==> src/rtl/instruction_fetch_unit_if.sv <==
// Fetch-stage bus: decode control in, program-memory port, IF/ID register out.
// The master side is the pipeline/memory environment; the slave side is the fetch unit.
// Widths follow the fetch unit's WIDTH / ADD_WIDTH parameters.
interface instruction_fetch_unit_if #(
  parameter int WIDTH     = 32,
  parameter int ADD_WIDTH = 8
);
  logic                 stall;
  logic                 redirect;
  logic [ADD_WIDTH-1:0] redirect_pc;
  logic [WIDTH-1:0]     instruction_in;
  logic [ADD_WIDTH-1:0] pc_out;
  logic [WIDTH-1:0]     if_id_instr;
  logic [ADD_WIDTH-1:0] if_id_pc;
  logic                 if_id_valid;
  logic                 halted;
  logic [15:0]          fetch_count;
  logic [15:0]          stall_count;

  modport master (
    output stall, redirect, redirect_pc, instruction_in,
    input  pc_out, if_id_instr, if_id_pc, if_id_valid, halted,
           fetch_count, stall_count
  );

  modport slave (
    input  stall, redirect, redirect_pc, instruction_in,
    output pc_out, if_id_instr, if_id_pc, if_id_valid, halted,
           fetch_count, stall_count
  );
endinterface

==> src/rtl/instruction_fetch_unit.sv <==
// Fetch stage: drives PC to async program memory, captures word into IF/ID, halts on opcode 7'h7F.
// Latency: memory word appears in IF/ID one clk after its PC is presented on pc_out.
// Backpressure: stall holds PC and IF/ID; redirect overrides stall. FETCH_PERF_CNT_EN adds saturating counters.
module instruction_fetch_unit #(
  parameter int                   WIDTH     = 32,
  parameter int                   ADD_WIDTH = 8,
  parameter logic [ADD_WIDTH-1:0] RESET_PC  = '0,
  parameter logic [WIDTH-1:0]     NOP_INSTR = 'h0000_0013
) (
  input  logic                     clk,
  input  logic                     rst,
  instruction_fetch_unit_if.slave  fetch
);

  localparam logic [6:0] HALT_OPCODE = 7'b1111111;

  typedef enum logic {RUN, HALT} state_t;

  state_t               state_q;
  logic [ADD_WIDTH-1:0] pc_q;
  logic [ADD_WIDTH-1:0] pc_d;
  logic [WIDTH-1:0]     if_id_instr_q;
  logic [ADD_WIDTH-1:0] if_id_pc_q;
  logic                 if_id_valid_q;
  logic                 halted_q;
  logic                 is_halt;
  logic                 load_fire;
  logic                 stall_cycle;

  // Sequential PC wraps naturally at 2^ADD_WIDTH.
  assign pc_d        = pc_q + 1'b1;
  assign is_halt     = (fetch.instruction_in[6:0] == HALT_OPCODE);
  // A real instruction enters IF/ID only in RUN with neither redirect nor stall.
  assign load_fire   = (state_q == RUN) && !fetch.redirect && !fetch.stall;
  assign stall_cycle = (state_q == RUN) && !fetch.redirect &&  fetch.stall;

  // Fetch FSM with PC and IF/ID pipeline register; redirect > stall > normal in RUN.
  always_ff @(posedge clk) begin
    if (rst) begin
      state_q       <= RUN;
      pc_q          <= RESET_PC;
      if_id_instr_q <= NOP_INSTR;
      if_id_pc_q    <= '0;
      if_id_valid_q <= 1'b0;
      halted_q      <= 1'b0;
    end else begin
      case (state_q)
        RUN: begin
          if (fetch.redirect) begin
            // Word currently on instruction_in is wrong-path: replace with a bubble.
            pc_q          <= fetch.redirect_pc;
            if_id_instr_q <= NOP_INSTR;
            if_id_valid_q <= 1'b0;
          end else if (!fetch.stall) begin
            if_id_instr_q <= fetch.instruction_in;
            if_id_pc_q    <= pc_q;
            if_id_valid_q <= 1'b1;
            if (is_halt) begin
              // Halt word still goes to decode, but the PC freezes on it.
              state_q  <= HALT;
              halted_q <= 1'b1;
            end else begin
              pc_q <= pc_d;
            end
          end
        end
        HALT: begin
          // Only reset leaves HALT; drain IF/ID to bubbles once decode accepts.
          if (!fetch.stall) begin
            if_id_instr_q <= NOP_INSTR;
            if_id_valid_q <= 1'b0;
          end
        end
        default: state_q <= RUN;
      endcase
    end
  end

  assign fetch.pc_out      = pc_q;
  assign fetch.if_id_instr = if_id_instr_q;
  assign fetch.if_id_pc    = if_id_pc_q;
  assign fetch.if_id_valid = if_id_valid_q;
  assign fetch.halted      = halted_q;

`ifdef FETCH_PERF_CNT_EN
  logic [15:0] fetch_count_q;
  logic [15:0] stall_count_q;

  // Saturating performance counters for fetched words and decode-stall cycles.
  always_ff @(posedge clk) begin
    if (rst) begin
      fetch_count_q <= '0;
      stall_count_q <= '0;
    end else begin
      if (load_fire && (fetch_count_q != 16'hFFFF)) fetch_count_q <= fetch_count_q + 16'd1;
      if (stall_cycle && (stall_count_q != 16'hFFFF)) stall_count_q <= stall_count_q + 16'd1;
    end
  end

  assign fetch.fetch_count = fetch_count_q;
  assign fetch.stall_count = stall_count_q;
`else
  logic unused_perf;
  assign unused_perf       = load_fire ^ stall_cycle;
  assign fetch.fetch_count = 16'h0000;
  assign fetch.stall_count = 16'h0000;
`endif

endmodule

==> src/flat_wrapper.sv <==
// flat-port wrapper written by rule: the top's interface ports become plain ports
module instruction_fetch_unit_flat 
#(
  parameter int                   WIDTH     = 32,
  parameter int                   ADD_WIDTH = 8,
  parameter logic [ADD_WIDTH-1:0] RESET_PC  = '0,
  parameter logic [WIDTH-1:0]     NOP_INSTR = 'h0000_0013
)
  (clk, rst, fetch_stall, fetch_redirect, fetch_redirect_pc, fetch_instruction_in, fetch_pc_out, fetch_if_id_instr, fetch_if_id_pc, fetch_if_id_valid, fetch_halted, fetch_fetch_count, fetch_stall_count);
  instruction_fetch_unit_if #(.WIDTH(WIDTH), .ADD_WIDTH(ADD_WIDTH)) fetch_i ();
  input  logic clk;
  input  logic rst;
  input wire logic [$bits(fetch_i.stall)-1:0] fetch_stall;
  input wire logic [$bits(fetch_i.redirect)-1:0] fetch_redirect;
  input wire logic [$bits(fetch_i.redirect_pc)-1:0] fetch_redirect_pc;
  input wire logic [$bits(fetch_i.instruction_in)-1:0] fetch_instruction_in;
  output wire logic [$bits(fetch_i.pc_out)-1:0] fetch_pc_out;
  output wire logic [$bits(fetch_i.if_id_instr)-1:0] fetch_if_id_instr;
  output wire logic [$bits(fetch_i.if_id_pc)-1:0] fetch_if_id_pc;
  output wire logic [$bits(fetch_i.if_id_valid)-1:0] fetch_if_id_valid;
  output wire logic [$bits(fetch_i.halted)-1:0] fetch_halted;
  output wire logic [$bits(fetch_i.fetch_count)-1:0] fetch_fetch_count;
  output wire logic [$bits(fetch_i.stall_count)-1:0] fetch_stall_count;
  assign fetch_i.stall = fetch_stall;
  assign fetch_i.redirect = fetch_redirect;
  assign fetch_i.redirect_pc = fetch_redirect_pc;
  assign fetch_i.instruction_in = fetch_instruction_in;
  assign fetch_pc_out = fetch_i.pc_out;
  assign fetch_if_id_instr = fetch_i.if_id_instr;
  assign fetch_if_id_pc = fetch_i.if_id_pc;
  assign fetch_if_id_valid = fetch_i.if_id_valid;
  assign fetch_halted = fetch_i.halted;
  assign fetch_fetch_count = fetch_i.fetch_count;
  assign fetch_stall_count = fetch_i.stall_count;
  instruction_fetch_unit #(.WIDTH(WIDTH), .ADD_WIDTH(ADD_WIDTH), .RESET_PC(RESET_PC), .NOP_INSTR(NOP_INSTR)) u_core (.clk(clk), .rst(rst), .fetch(fetch_i));
endmodule
==> config.mk <==
export PLATFORM = ihp-sg13g2
export DESIGN_NAME = instruction_fetch_unit_flat
export DESIGN_NICKNAME = d
export VERILOG_FILES = /design/src/rtl/instruction_fetch_unit_if.sv /design/src/rtl/instruction_fetch_unit.sv /design/src/flat_wrapper.sv
export SDC_FILE = /design/constraint.sdc
export NUM_CORES = 1
export LEC_CHECK = 0
export CAP_MARGIN = 20
export CELL_PAD_IN_SITES_DETAIL_PLACEMENT = 1
export CELL_PAD_IN_SITES_GLOBAL_PLACEMENT = 2
export CORE_AREA = 22 22 132 135
export DETAILED_ROUTE_END_ITERATION = 8
export DIE_AREA = 0 0 154 157
export DONT_BUFFER_PORTS = 1
export PLACE_DENSITY = 0.79
export SYNTH_ARGS = -nofsm -noshare
export SYNTH_HDL_FRONTEND = slang
export SYNTH_SLANG_ARGS = --single-unit
export TNS_END_PERCENT = 50
==> constraint.sdc <==
create_clock -name clk -period 1.49 [get_ports clk]
set_clock_uncertainty 0.1 [all_clocks]
set_input_delay 0.2235 -clock clk [delete_from_list [all_inputs] [get_ports clk]]
set_output_delay 0.2235 -clock clk [all_outputs]
set_load 0.02 [all_outputs]
## Word-level counts from Yosys, hierarchy flattened

Cells that the tools add are included.

| word-level totals | value |
|---|---|
| logic and storage cells | 34 |
| bits in registers | 51 |

| operators by class | value |
|---|---|
| multiplexer cells | 15 |
| reduce and logical (&&, ||, !) cells | 4 |
| bitwise operators | 3 |
| add/sub/neg operators | 1 |
| eq/ne operators | 5 |

Operators with widths:

| operator | number |
|---|---|
| $mux 32 | 3 |
| $pmux 32 s2 | 1 |
| $mux 8 | 3 |
| $add 8x1->8 const B | 1 |
| $eq 7x7->1 const B | 1 |
| $mux 1 | 7 |
| $reduce_and 3->1 | 2 |
| $ne 2x2->1 const B | 2 |
| $reduce_and 4->1 | 1 |
| $ne 3x3->1 const B | 1 |
| $not 1->1 | 3 |
| $ne 2x1->1 const B | 1 |
| $pmux 1 s2 | 1 |
| $reduce_and 2->1 | 1 |

## Longest topological paths before layout

Gate-level depths: netlist (run 1).

| depth | value |
|---|---|
| word-level depth | 5 |
| depth in mapped cells | 6 |
| mapped depth without buffers | 5 |

## Least setup slack after synthesis (run 1)

No wires, ideal clock.

| timing path | value |
|---|---|
| path kind | input -> register |
| from | in fetch_instruction_in[2] |
| to | reg u_core.pc_q[4], in the netlist u_core.fetch.pc_out[4] |
| arrival | 0.949 ns |
| setup time | 0.126 ns |
| required time | 1.264 ns |
| buffers on the path | 1 |
| stages | 6 |
| slack | 0.316 ns |
| cells stage by stage | and4_1 -> a21oi_2 -> o21ai_1 -> buf_8 -> o21ai_1 -> a21oi_2 |

| between the ends | value |
|---|---|
| cells in the longest elaborated chain, start to end | 3 |

RTL lines:

| what | RTL line | RTL |
|---|---|---|
| start: declaration | flat_wrapper.sv:16 | `input wire logic [$bits(fetch_i.instruction_in)-1:0] fetch_instruction_in;` |
| $eq 7x7->1 | instruction_fetch_unit.sv:32 | `assign is_halt = (fetch.instruction_in[6:0] == HALT_OPCODE);` |
| $ne 2x2->1 (no line) | - |  |
| $reduce_and 3->1 (no line) | - |  |
| end signal: assignment | instruction_fetch_unit.sv:51 | `pc_q <= fetch.redirect_pc;` |
| end signal: assignment | instruction_fetch_unit.sv:63 | `pc_q <= pc_d;` |
| end: declaration | instruction_fetch_unit.sv:20 | `logic [ADD_WIDTH-1:0] pc_q;` |

Every way passes these cells.
A chain may end at the register's enable or synchronous reset.

## Worst setup path in the final report (run 1)

| timing path | value |
|---|---|
| from | reg u_core.state_q |
| to | reg u_core.if_id_pc_q[7], in the netlist u_core.fetch.if_id_pc[7] |

| between the ends | value |
|---|---|
| cells in the longest elaborated chain, start to end | 2 |

RTL lines:

| what | RTL line | RTL |
|---|---|---|
| start: declaration | instruction_fetch_unit.sv:19 | `state_t state_q;` |
| start signal: assignment | instruction_fetch_unit.sv:40 | `state_q <= RUN;` |
| start signal: assignment | instruction_fetch_unit.sv:60 | `state_q <= HALT;` |
| start signal: assignment | instruction_fetch_unit.sv:74 | `default: state_q <= RUN;` |
| $not 1->1 (no line) | - |  |
| $reduce_and 3->1 (no line) | - |  |
| end signal: assignment | instruction_fetch_unit.sv:56 | `if_id_pc_q <= pc_q;` |
| end: declaration | instruction_fetch_unit.sv:23 | `logic [ADD_WIDTH-1:0] if_id_pc_q;` |

Every way passes these cells.

==> results.md, run 1 <==
Power:
- Of the total power, registers draw between 70 and 80%.
- In this run the static leakage power is roughly 0.42 uW.
- For this design the ratio of total power to cell area is between 500 and 600 nW/um^2.
- The internal cell power is roughly 2200 uW.
- The total net switching power is between 400 and 500 uW.
- The portion of total power attributed to the clock network is roughly a fifth.
- In this run, the combinational gates consume approximately 7% of the power.
- The switching share of power is between 15 and 20%.
- VDD sags by at most roughly 3 mV.

Synthesis:
- The most used flip-flop cell after synthesis is sg13g2_dfrbpq_1.
- Sorting the synthesized cells by area gives the leading types as sg13g2_dfrbpq_1, sg13g2_a22oi_1, sg13g2_buf_1, sg13g2_nor2_1, sg13g2_a21oi_1.
- The flop and latch count out of synthesis is between 50 and 60.
- Summed over its instances, the top area cell type makes up between 50 and 60% of the synthesized netlist area.
- The count of unique library cells instantiated by Yosys is 22.
- The largest area contributor in the synthesized netlist is sg13g2_dfrbpq_1.
- The number of warning messages in the yosys log is 1.
- The mean area per synthesized cell is 16.4 um^2.
- The cell with the most instances after synthesis is sg13g2_dfrbpq_1.
- The post-synth design cell area is around 4400 um^2.
- The post-synthesis cell count is between 200 and 300.
- The register area share after synthesis is roughly 57%.
- Sorting the synthesized cells by how often they occur yields sg13g2_dfrbpq_1, sg13g2_buf_1, sg13g2_nor2_1.

Clock network:
- TritonCTS built the clock tree.
- The number of clock sinks is between 50 and 60.
- The later-pin clock latency in the skew report is 0.23 ns.
- The H-tree level count is 3.
- The number of CTS-inserted buffers is 9.
- Clock-pin slew was measured on the worst setup and hold paths at approximately 0.050 ns.
- The clock passes through at most 2 buffers.
- Once the clock tree was built, the setup fixing pass inserted 0 buffers.
- The tree is rooted in a sg13g2_buf_4.

Layout:
- The post-route netlist has approximately 6.3% of its cells at a drive strength greater than 1.
- The layout net count is 390.
- The finished cells cover approximately 5000 um^2.
- 0 antenna diodes ended up in the layout.
- The final standard cell count with taps included and fillers excluded is between 300 and 400.
- The core occupancy in the finished layout is roughly 43%.
- The area growth from synthesis to layout is 17.3%.

Global route:
- The wire length of the first global-routing pass is 15000 um.
- The global-route usage over all layers is between 5 and 6%.
- The largest net degree at the start of global routing is 51.
- Summed over all layers, the global routing overflow is 0.
- The number of global-route vias before repair is approximately 1900.
- The initial antenna violation count was 0.

Worst setup path:
- The required time of the critical path is approximately 1.5 ns.
- The slowest cell on the critical path is sg13g2_dlygate4sd3_1.
- The origin of the critical flop-to-flop path is u_core.state_q.
- The kind of end point of the critical path is a flip-flop.
- STA classifies the critical path startpoint as a flip-flop.
- The data arrival time of the critical path is about 1.4 ns.
- For this run, the slowest stage of the critical path takes ~0.38 ns.
- The depth of the most critical reg-to-reg path is 6.
- Along the worst path, the maximum fanout reaches 8.
- The count of buffering cells on the critical path with inverters included is 2.
- Traced cell by cell, the critical path runs through nor2_1 -> nand2b_2 -> buf_2 -> nand2_1 -> a21oi_1 -> dlygate4sd3_1.
- The critical path is of the flip-flop to flip-flop type.
- The kind of cell with the highest combined delay along the critical path is buffers and inverters.
- The setup slack of the worst register-to-register path is approximately 0.12 ns.
- The worst reg2reg path endpoint is u_core.fetch.if_id_pc[7].

STA:
- The final worst hold slack is ~0.026 ns.
- In the final timing run, aggregate negative setup slack is 0 ns.
- The slew at the pin with the worst max-slew slack is between 0.4 and 0.5 ns.
- Static timing analysis puts the maximum clock frequency at 731 MHz.
- The number of max-fanout violations in the final report was 0.
- The post-route minimum period is between 1 and 1.5 ns.
- Setup repair after global routing left no endpoint under its margin.
- The number of setup violations in the final report is 0.
- Measured against its own limit, the worst slew margin works out to slightly above 80%.
- The number of max-slew violations in the final report is 0.
- The post-route clock period utilization is between 90% and 100%.
- The count of endpoints failing hold in the final timing report is 0.

Drt:
- The number of iterations in the first detailed-routing pass is 4.
- Summing over every cut layer, the via total after detailed routing is between 1500 and 2000.
- The detail route stage leaves a number of antenna-violating nets equal to 0.
- The detailed-route wire length is 10900 um.
- After the first detailed-routing iteration, the DRC count stood at 65.
- The number of design rule violations left after detail routing is 0.
- In the routed layout, each cell is associated on average with a via count of ~5.2.
- The average wire length per cell after detail routing is approximately 31 um.

Die:
- The height of the die is between 150 and 200 um.
- The number of standard-cell rows in the floorplan is 29.
- The die area is ~24000 um^2.
- The starting utilization of the core area is between 30% and 40%.
- Pin placement for this block handled 126 I/O pins.
- The die is between 150 and 200 um wide.
- The area of the core region is 12000 um^2.
- The design received a total of 0 well taps at floorplan.

Worst hold path:
- The start point of the worst hold path is fetch_instruction_in[10].
- The capture endpoint of the worst hold path is u_core.fetch.if_id_instr[10].
- Counting instances, the worst hold path has a depth of 2.
- The path class of the tightest hold or removal check is primary input to flip-flop.

Placed design:
- The routability-driven placement congestion ratio is around 0.55.
- The total cell area at the placement stage is about 4700 um^2.
- The instance count after placement with tap cells included is 316.
- Once detailed placement completed, the half-perimeter wirelength came to slightly above 8000 um.
- The number of I/O port buffers is 0.

Status:
- The run finished with clean final reports.

Job:
- Across the run, the number of max-cap violations was 0.
==> cell usage in the layout (no fill, tap or decap), drive strengths merged, types with 2 or more instances in the layout <==
master       netlist  final
and4               2      2
dfrbpq            51     51
dlygate4sd3        0     11
nand2b             7      7
buf               50     36
o21ai             11     11
nand2             18     18
or2                8      8
nor2b              2      2
and3               2      2
a21oi             24     24
nor3               4      4
nor2              42     42
tielo              1     32
inv                4      9
a22oi             36     36
tiehi              1     51
==> per-layer routing <==
metal   vias up  wire [um]  global-route usage (%)
Metal1      999          -                       -
Metal2      801       6080                    14.5
Metal3        8       4770                    9.56
Metal4        0         81                       0
Metal5        -          0                       0
==> power groups by stage <==
stage / Clock (uW) / Sequential (uW) / Combinational [uW]
2_1_floorplan: 0 / 1960 / 149
3_3_place_gp: 0 / 1970 / 141
3_5_place_dp: 0 / 1970 / 143
4_1_cts: 571 / 1940 / 164
5_1_grt: 611 / 1940 / 211
6_report: 535 / 1940 / 187
==> state kept, by name, indices dropped and copies added (netlist names) <==
register                  cells
u_core.fetch.if_id_pc         8
u_core.fetch.halted           1
u_core.fetch.if_id_valid      1
u_core.fetch.if_id_instr     32
u_core.state_q                1
u_core.fetch.pc_out           8
==> how the worst max path moves through the flow <==
stage,start,to,slack (ns),cells past startpoint
finish,u_core.state_q,u_core.fetch.if_id_pc[7],0.12,6
global route,u_core.state_q,u_core.fetch.if_id_pc[7],0.03,6
CTS,rst,u_core.fetch.if_id_instr[17],0.008,2
detailed placement,u_core.state_q,u_core.fetch.if_id_instr[9],0.18,5
global placement,u_core.state_q,u_core.fetch.if_id_instr[2],0.23,5
floorplan,fetch_instruction_in[2],u_core.fetch.pc_out[4],0.32,6
==> final cells by class <==
| class | count | area [um^2] |
|---|---|---|
| fill | 869 | 6920 |
| multi-input combinational | 159 | 1460 |
| timing repair buffer | 38 | 385 |
| clock buffer | 9 | 131 |
| inverter | 4 | 21.8 |
| clock inverter | 5 | 27.2 |
| tie | 83 | 602 |
| sequential | 51 | 2500 |
==> repair_timing <==
item / 4_1_cts / 5_1_grt
hold endpoints to repair: 51 / 7
endpoints found under the setup margin: 0 / 1
resized for setup: 0 / 2
hold buffers: 4 / 7
==> cell families after synthesis <==
logic type / after synthesis / synth area share [%]
flops: 51 / 57.2
other cells: 2 / 0.332
compound gates: 71 / 17.1
simple gates: 88 / 16.2
buf+inv: 54 / 9.21
==> stage by stage <==
step / setup slack, ns / total power [uW]
after floorplan: 0.316 / 2110
after global placement: 0.233 / 2110
after detailed placement: 0.180 / 2110
after CTS: 0.00802 / 2680
after global routing: 0.0254 / 2770
final: 0.122 / 2660
Power figures use the tool's default switching activity.
==> inputs of run 2 (changes only) <==
--- a/config.mk
+++ b/config.mk
@@ -11,2 +11,3 @@
 export CORE_AREA = 22 22 132 135
+export CTS_CLUSTER_DIAMETER = 30
 export DETAILED_ROUTE_END_ITERATION = 8
--- a/constraint.sdc
+++ b/constraint.sdc
@@ -4,2 +4,2 @@
 set_output_delay 0.2235 -clock clk [all_outputs]
-set_load 0.02 [all_outputs]
+set_load 0.1 [all_outputs]
==> run 2 against run 1 <==
  * Sequential power is 3% higher
  * Largest cell class unchanged
  * Power up 9.9%
  * Wire length fell by 0.30%
  * Critical path type unchanged
  * Clock power increased by 2%
==> results.md, run 2 (synthesized netlist as in run 1, its figures left out) <==
STA:
- The count of endpoints failing hold in the final timing report is 0.
- The final sum of negative setup slack is 0 ns.
- The routed design could run at a clock period as short as 1.37 ns.
- In the finished design, the share of the clock period the worst path needs comes to around nine tenths.
- For this run, the top clock speed supported by timing is 730 MHz.
- For the pin with the worst max-slew slack, the measured transition is ~0.47 ns.
- The number of max-fanout violations in the final report is 0.
- Setup repair after global routing left no endpoint under its margin.
- Setup violations remaining at the end of the flow were counted as 0.
- The normalized max-slew margin is around 81%.
- The number of max-slew violations in the final report was 0.

Worst hold path:
- Counting instances, the worst hold path has a depth of 2.
- The min-delay analysis places its worst path in the category primary input to flip-flop.

Job:
- Max-cap violations in this run came to 0.

Die:
- The area of the core region is roughly 12000 um^2.
- The I/O pin count is roughly 130.
- The total number of tap cells is 0.
- The die covers around 24000 um^2.
- The starting utilization of the core area is between 30% and 40%.
- The die is ~160 um tall.
- After floorplanning, the core was divided into 29 placement rows.
- The floorplan step set the die width to between 150 and 200 um.

Layout:
- The core occupancy in the finished layout is 43.6%.
- The library cells used most frequently in the layout, excluding fill and tap cells, are sg13g2_dfrbpq_1, sg13g2_tiehi, sg13g2_nor2_1.
- The layout net count is about 400.
- The number of antenna cells inserted is 0.
- The synthesis-to-finish area growth is 20.1%.
- The number of filler instances in the final layout is slightly below 900.
- Excluding fillers, the count of instances in the completed layout stands at roughly 370.
- The register with the most flip-flops in the layout has 32 of them.
- The finished cells cover 5250 um^2.
- The ratio of cells with drive above 1 in the final layout is roughly a tenth.

Global route:
- The number of global-route vias before repair came to just under 2000.
- Global routing consumed, over all layers together, under 10% of the routing resources.
- The residual overflow from global routing is 0.
- The largest net degree at the start of global routing is between 40 and 50.
- The initial antenna violation count is 0.
- The first global-routing pass estimated 15200 um of wire.

Placed design:
- The congestion estimate from routability-driven global placement came to between 0.5 and 0.6.
- The placed instances occupy a cell area of 4880 um^2.
- The number of placed instances, taps included, is between 300 and 400.
- The number of I/O port buffers is 0.
- Detailed placement ended at an HPWL of 8230 um.

Power:
- The maximum VDD drop is ~4.7 mV.
- The leakage power is slightly above 0.4 uW.
- The power density normalized to cell area is between 500 and 600 nW/um^2.

Status:
- The run finished with clean final reports.

Worst setup path:
- STA classifies the critical path startpoint as a flip-flop.
- Counting stages on the worst path, the most repeated cell is sg13g2_buf_2.
- The depth of the most critical reg-to-reg path is 6.
- The kind of end point of the critical path is a flip-flop.
- STA puts the critical path data required time at 1.51 ns.
- The startpoint-to-endpoint class of the critical path is flip-flop to flip-flop.
- The data arrival time of the critical path is approximately 1.4 ns.
- In this run the worst path has a maximum fanout of 6.
- In this design, the stage delay of the slowest critical-path cell is between 0.3 and 0.4 ns.
- Walking the worst path, the cells encountered are nor3_1 -> buf_2 -> buf_2 -> a21oi_1 -> nor2_1 -> dlygate4sd3_1.
- The slowest cell on the critical path is sg13g2_dlygate4sd3_1.

Drt:
- The violation count after the first detailed-route iteration is between 40 and 50.
- The number of nets with antenna violations after detailed routing is 0.
- Summed over all nets, wire length on Metal3 after detailed routing comes to ~4800 um.
- The post-route Metal2 wirelength is 6050 um.
- The first TritonRoute pass finished after 4 iterations.
- Wires add up to between 10000 and 15000 um.
- The amount of wire on Metal4 after detailed routing is ~72 um.
- After detailed routing, the average wire length per cell comes to around 30 um.
- The number of design rule violations left after detail routing is 0.
- The average via count per standard cell is 5.16.
- The via count of the routed design is around 1900.

Clock network:
- The H-tree generated during clock tree synthesis spans 3 levels.
- The count of buffers added by post-CTS timing repair for setup is 0.
- Counting every sink on the clock net gives 51.
- TritonCTS built the clock tree.
- The maximum clock path buffer count is 2.
- The number of CTS-inserted buffers is 9.
- The post-CTS clock slew at the launch and capture registers of the worst setup and hold paths is roughly 0.050 ns.
- The cell chosen for the clock root is sg13g2_buf_4.
- For the worst-skew pair, the clock arrives at the later sink with an insertion delay of 0.24 ns.
==> run 2: changes by cell type in the layout (fill, tap and decap cells not counted), sizes merged <==
cell / previous run / this run
buf: 36 / 54
dlygate4sd3: 11 / 9
==> run 2: stage by stage <==
step | hold WS, ns | power (uW) | setup WS, ns
CTS | 0.00269 | 2940 | 0.0203
finish | 0.0129 | 2930 | 0.120
global route | 0.00151 | 3020 | 0.000182
detailed placement | 0.187 | 2370 | 0.241
floorplan | 0.192 | 2360 | 0.148
global placement | 0.182 | 2370 | 0.262
==> run 2: metal layers <==
metal	vias to the layer above	share of wire, %	GRT usage (%)
Metal5	-	0	0
Metal4	0	0.66	0
Metal3	8	44	9.10
Metal2	843	56	15.5
Metal1	1031	-	-
==> run 2: timing repair <==
item / 4_1_cts / 5_1_grt
setup endpoints to repair: 0 / 2
gates resized for setup: 0 / 3
hold endpoints to repair: 48 / 3
hold buffers: 6 / 3
==> run 2: area by class of cell <==
class / instances / area (um^2) / share of cell area (%)
tie: 83 / 602 / 11.5
multi-input combinational: 159 / 1460 / 27.8
clock inverter: 5 / 27.2 / 0.518
inverter: 4 / 21.8 / 0.415
sequential: 51 / 2500 / 47.6
clock buffer: 9 / 131 / 2.49
timing repair buffer: 54 / 510 / 9.71
==> run 2: path summary, 6_finish.rpt <==
| kind | end | from | slack (ns) |
|---|---|---|---|
| max reg2reg | u_core.fetch.if_id_valid | u_core.state_q | 0.12 |
| max | u_core.fetch.if_id_valid | u_core.state_q | 0.12 |
| min reg2reg | u_core.fetch.if_id_pc[2] | u_core.fetch.if_id_pc[2] | 0.20 |
| min | u_core.fetch.if_id_instr[31] | fetch_instruction_in[31] | 0.01 |
==> run 2: critical path, delay by kind of cell (launching register included) <==
kind | cells | cell delay [ns]
buffers and inverters | 3 | 0.67
AND/OR/NAND/NOR | 2 | 0.23
flip-flops | 1 | 0.22
AO/OA/AOI/OAI | 1 | 0.05
==> run 2: power by group <==
group	total, uW	internal (uW)	switching [uW]
clock network	544	233	310
registers	1990	1890	104
logic	391	65.6	325
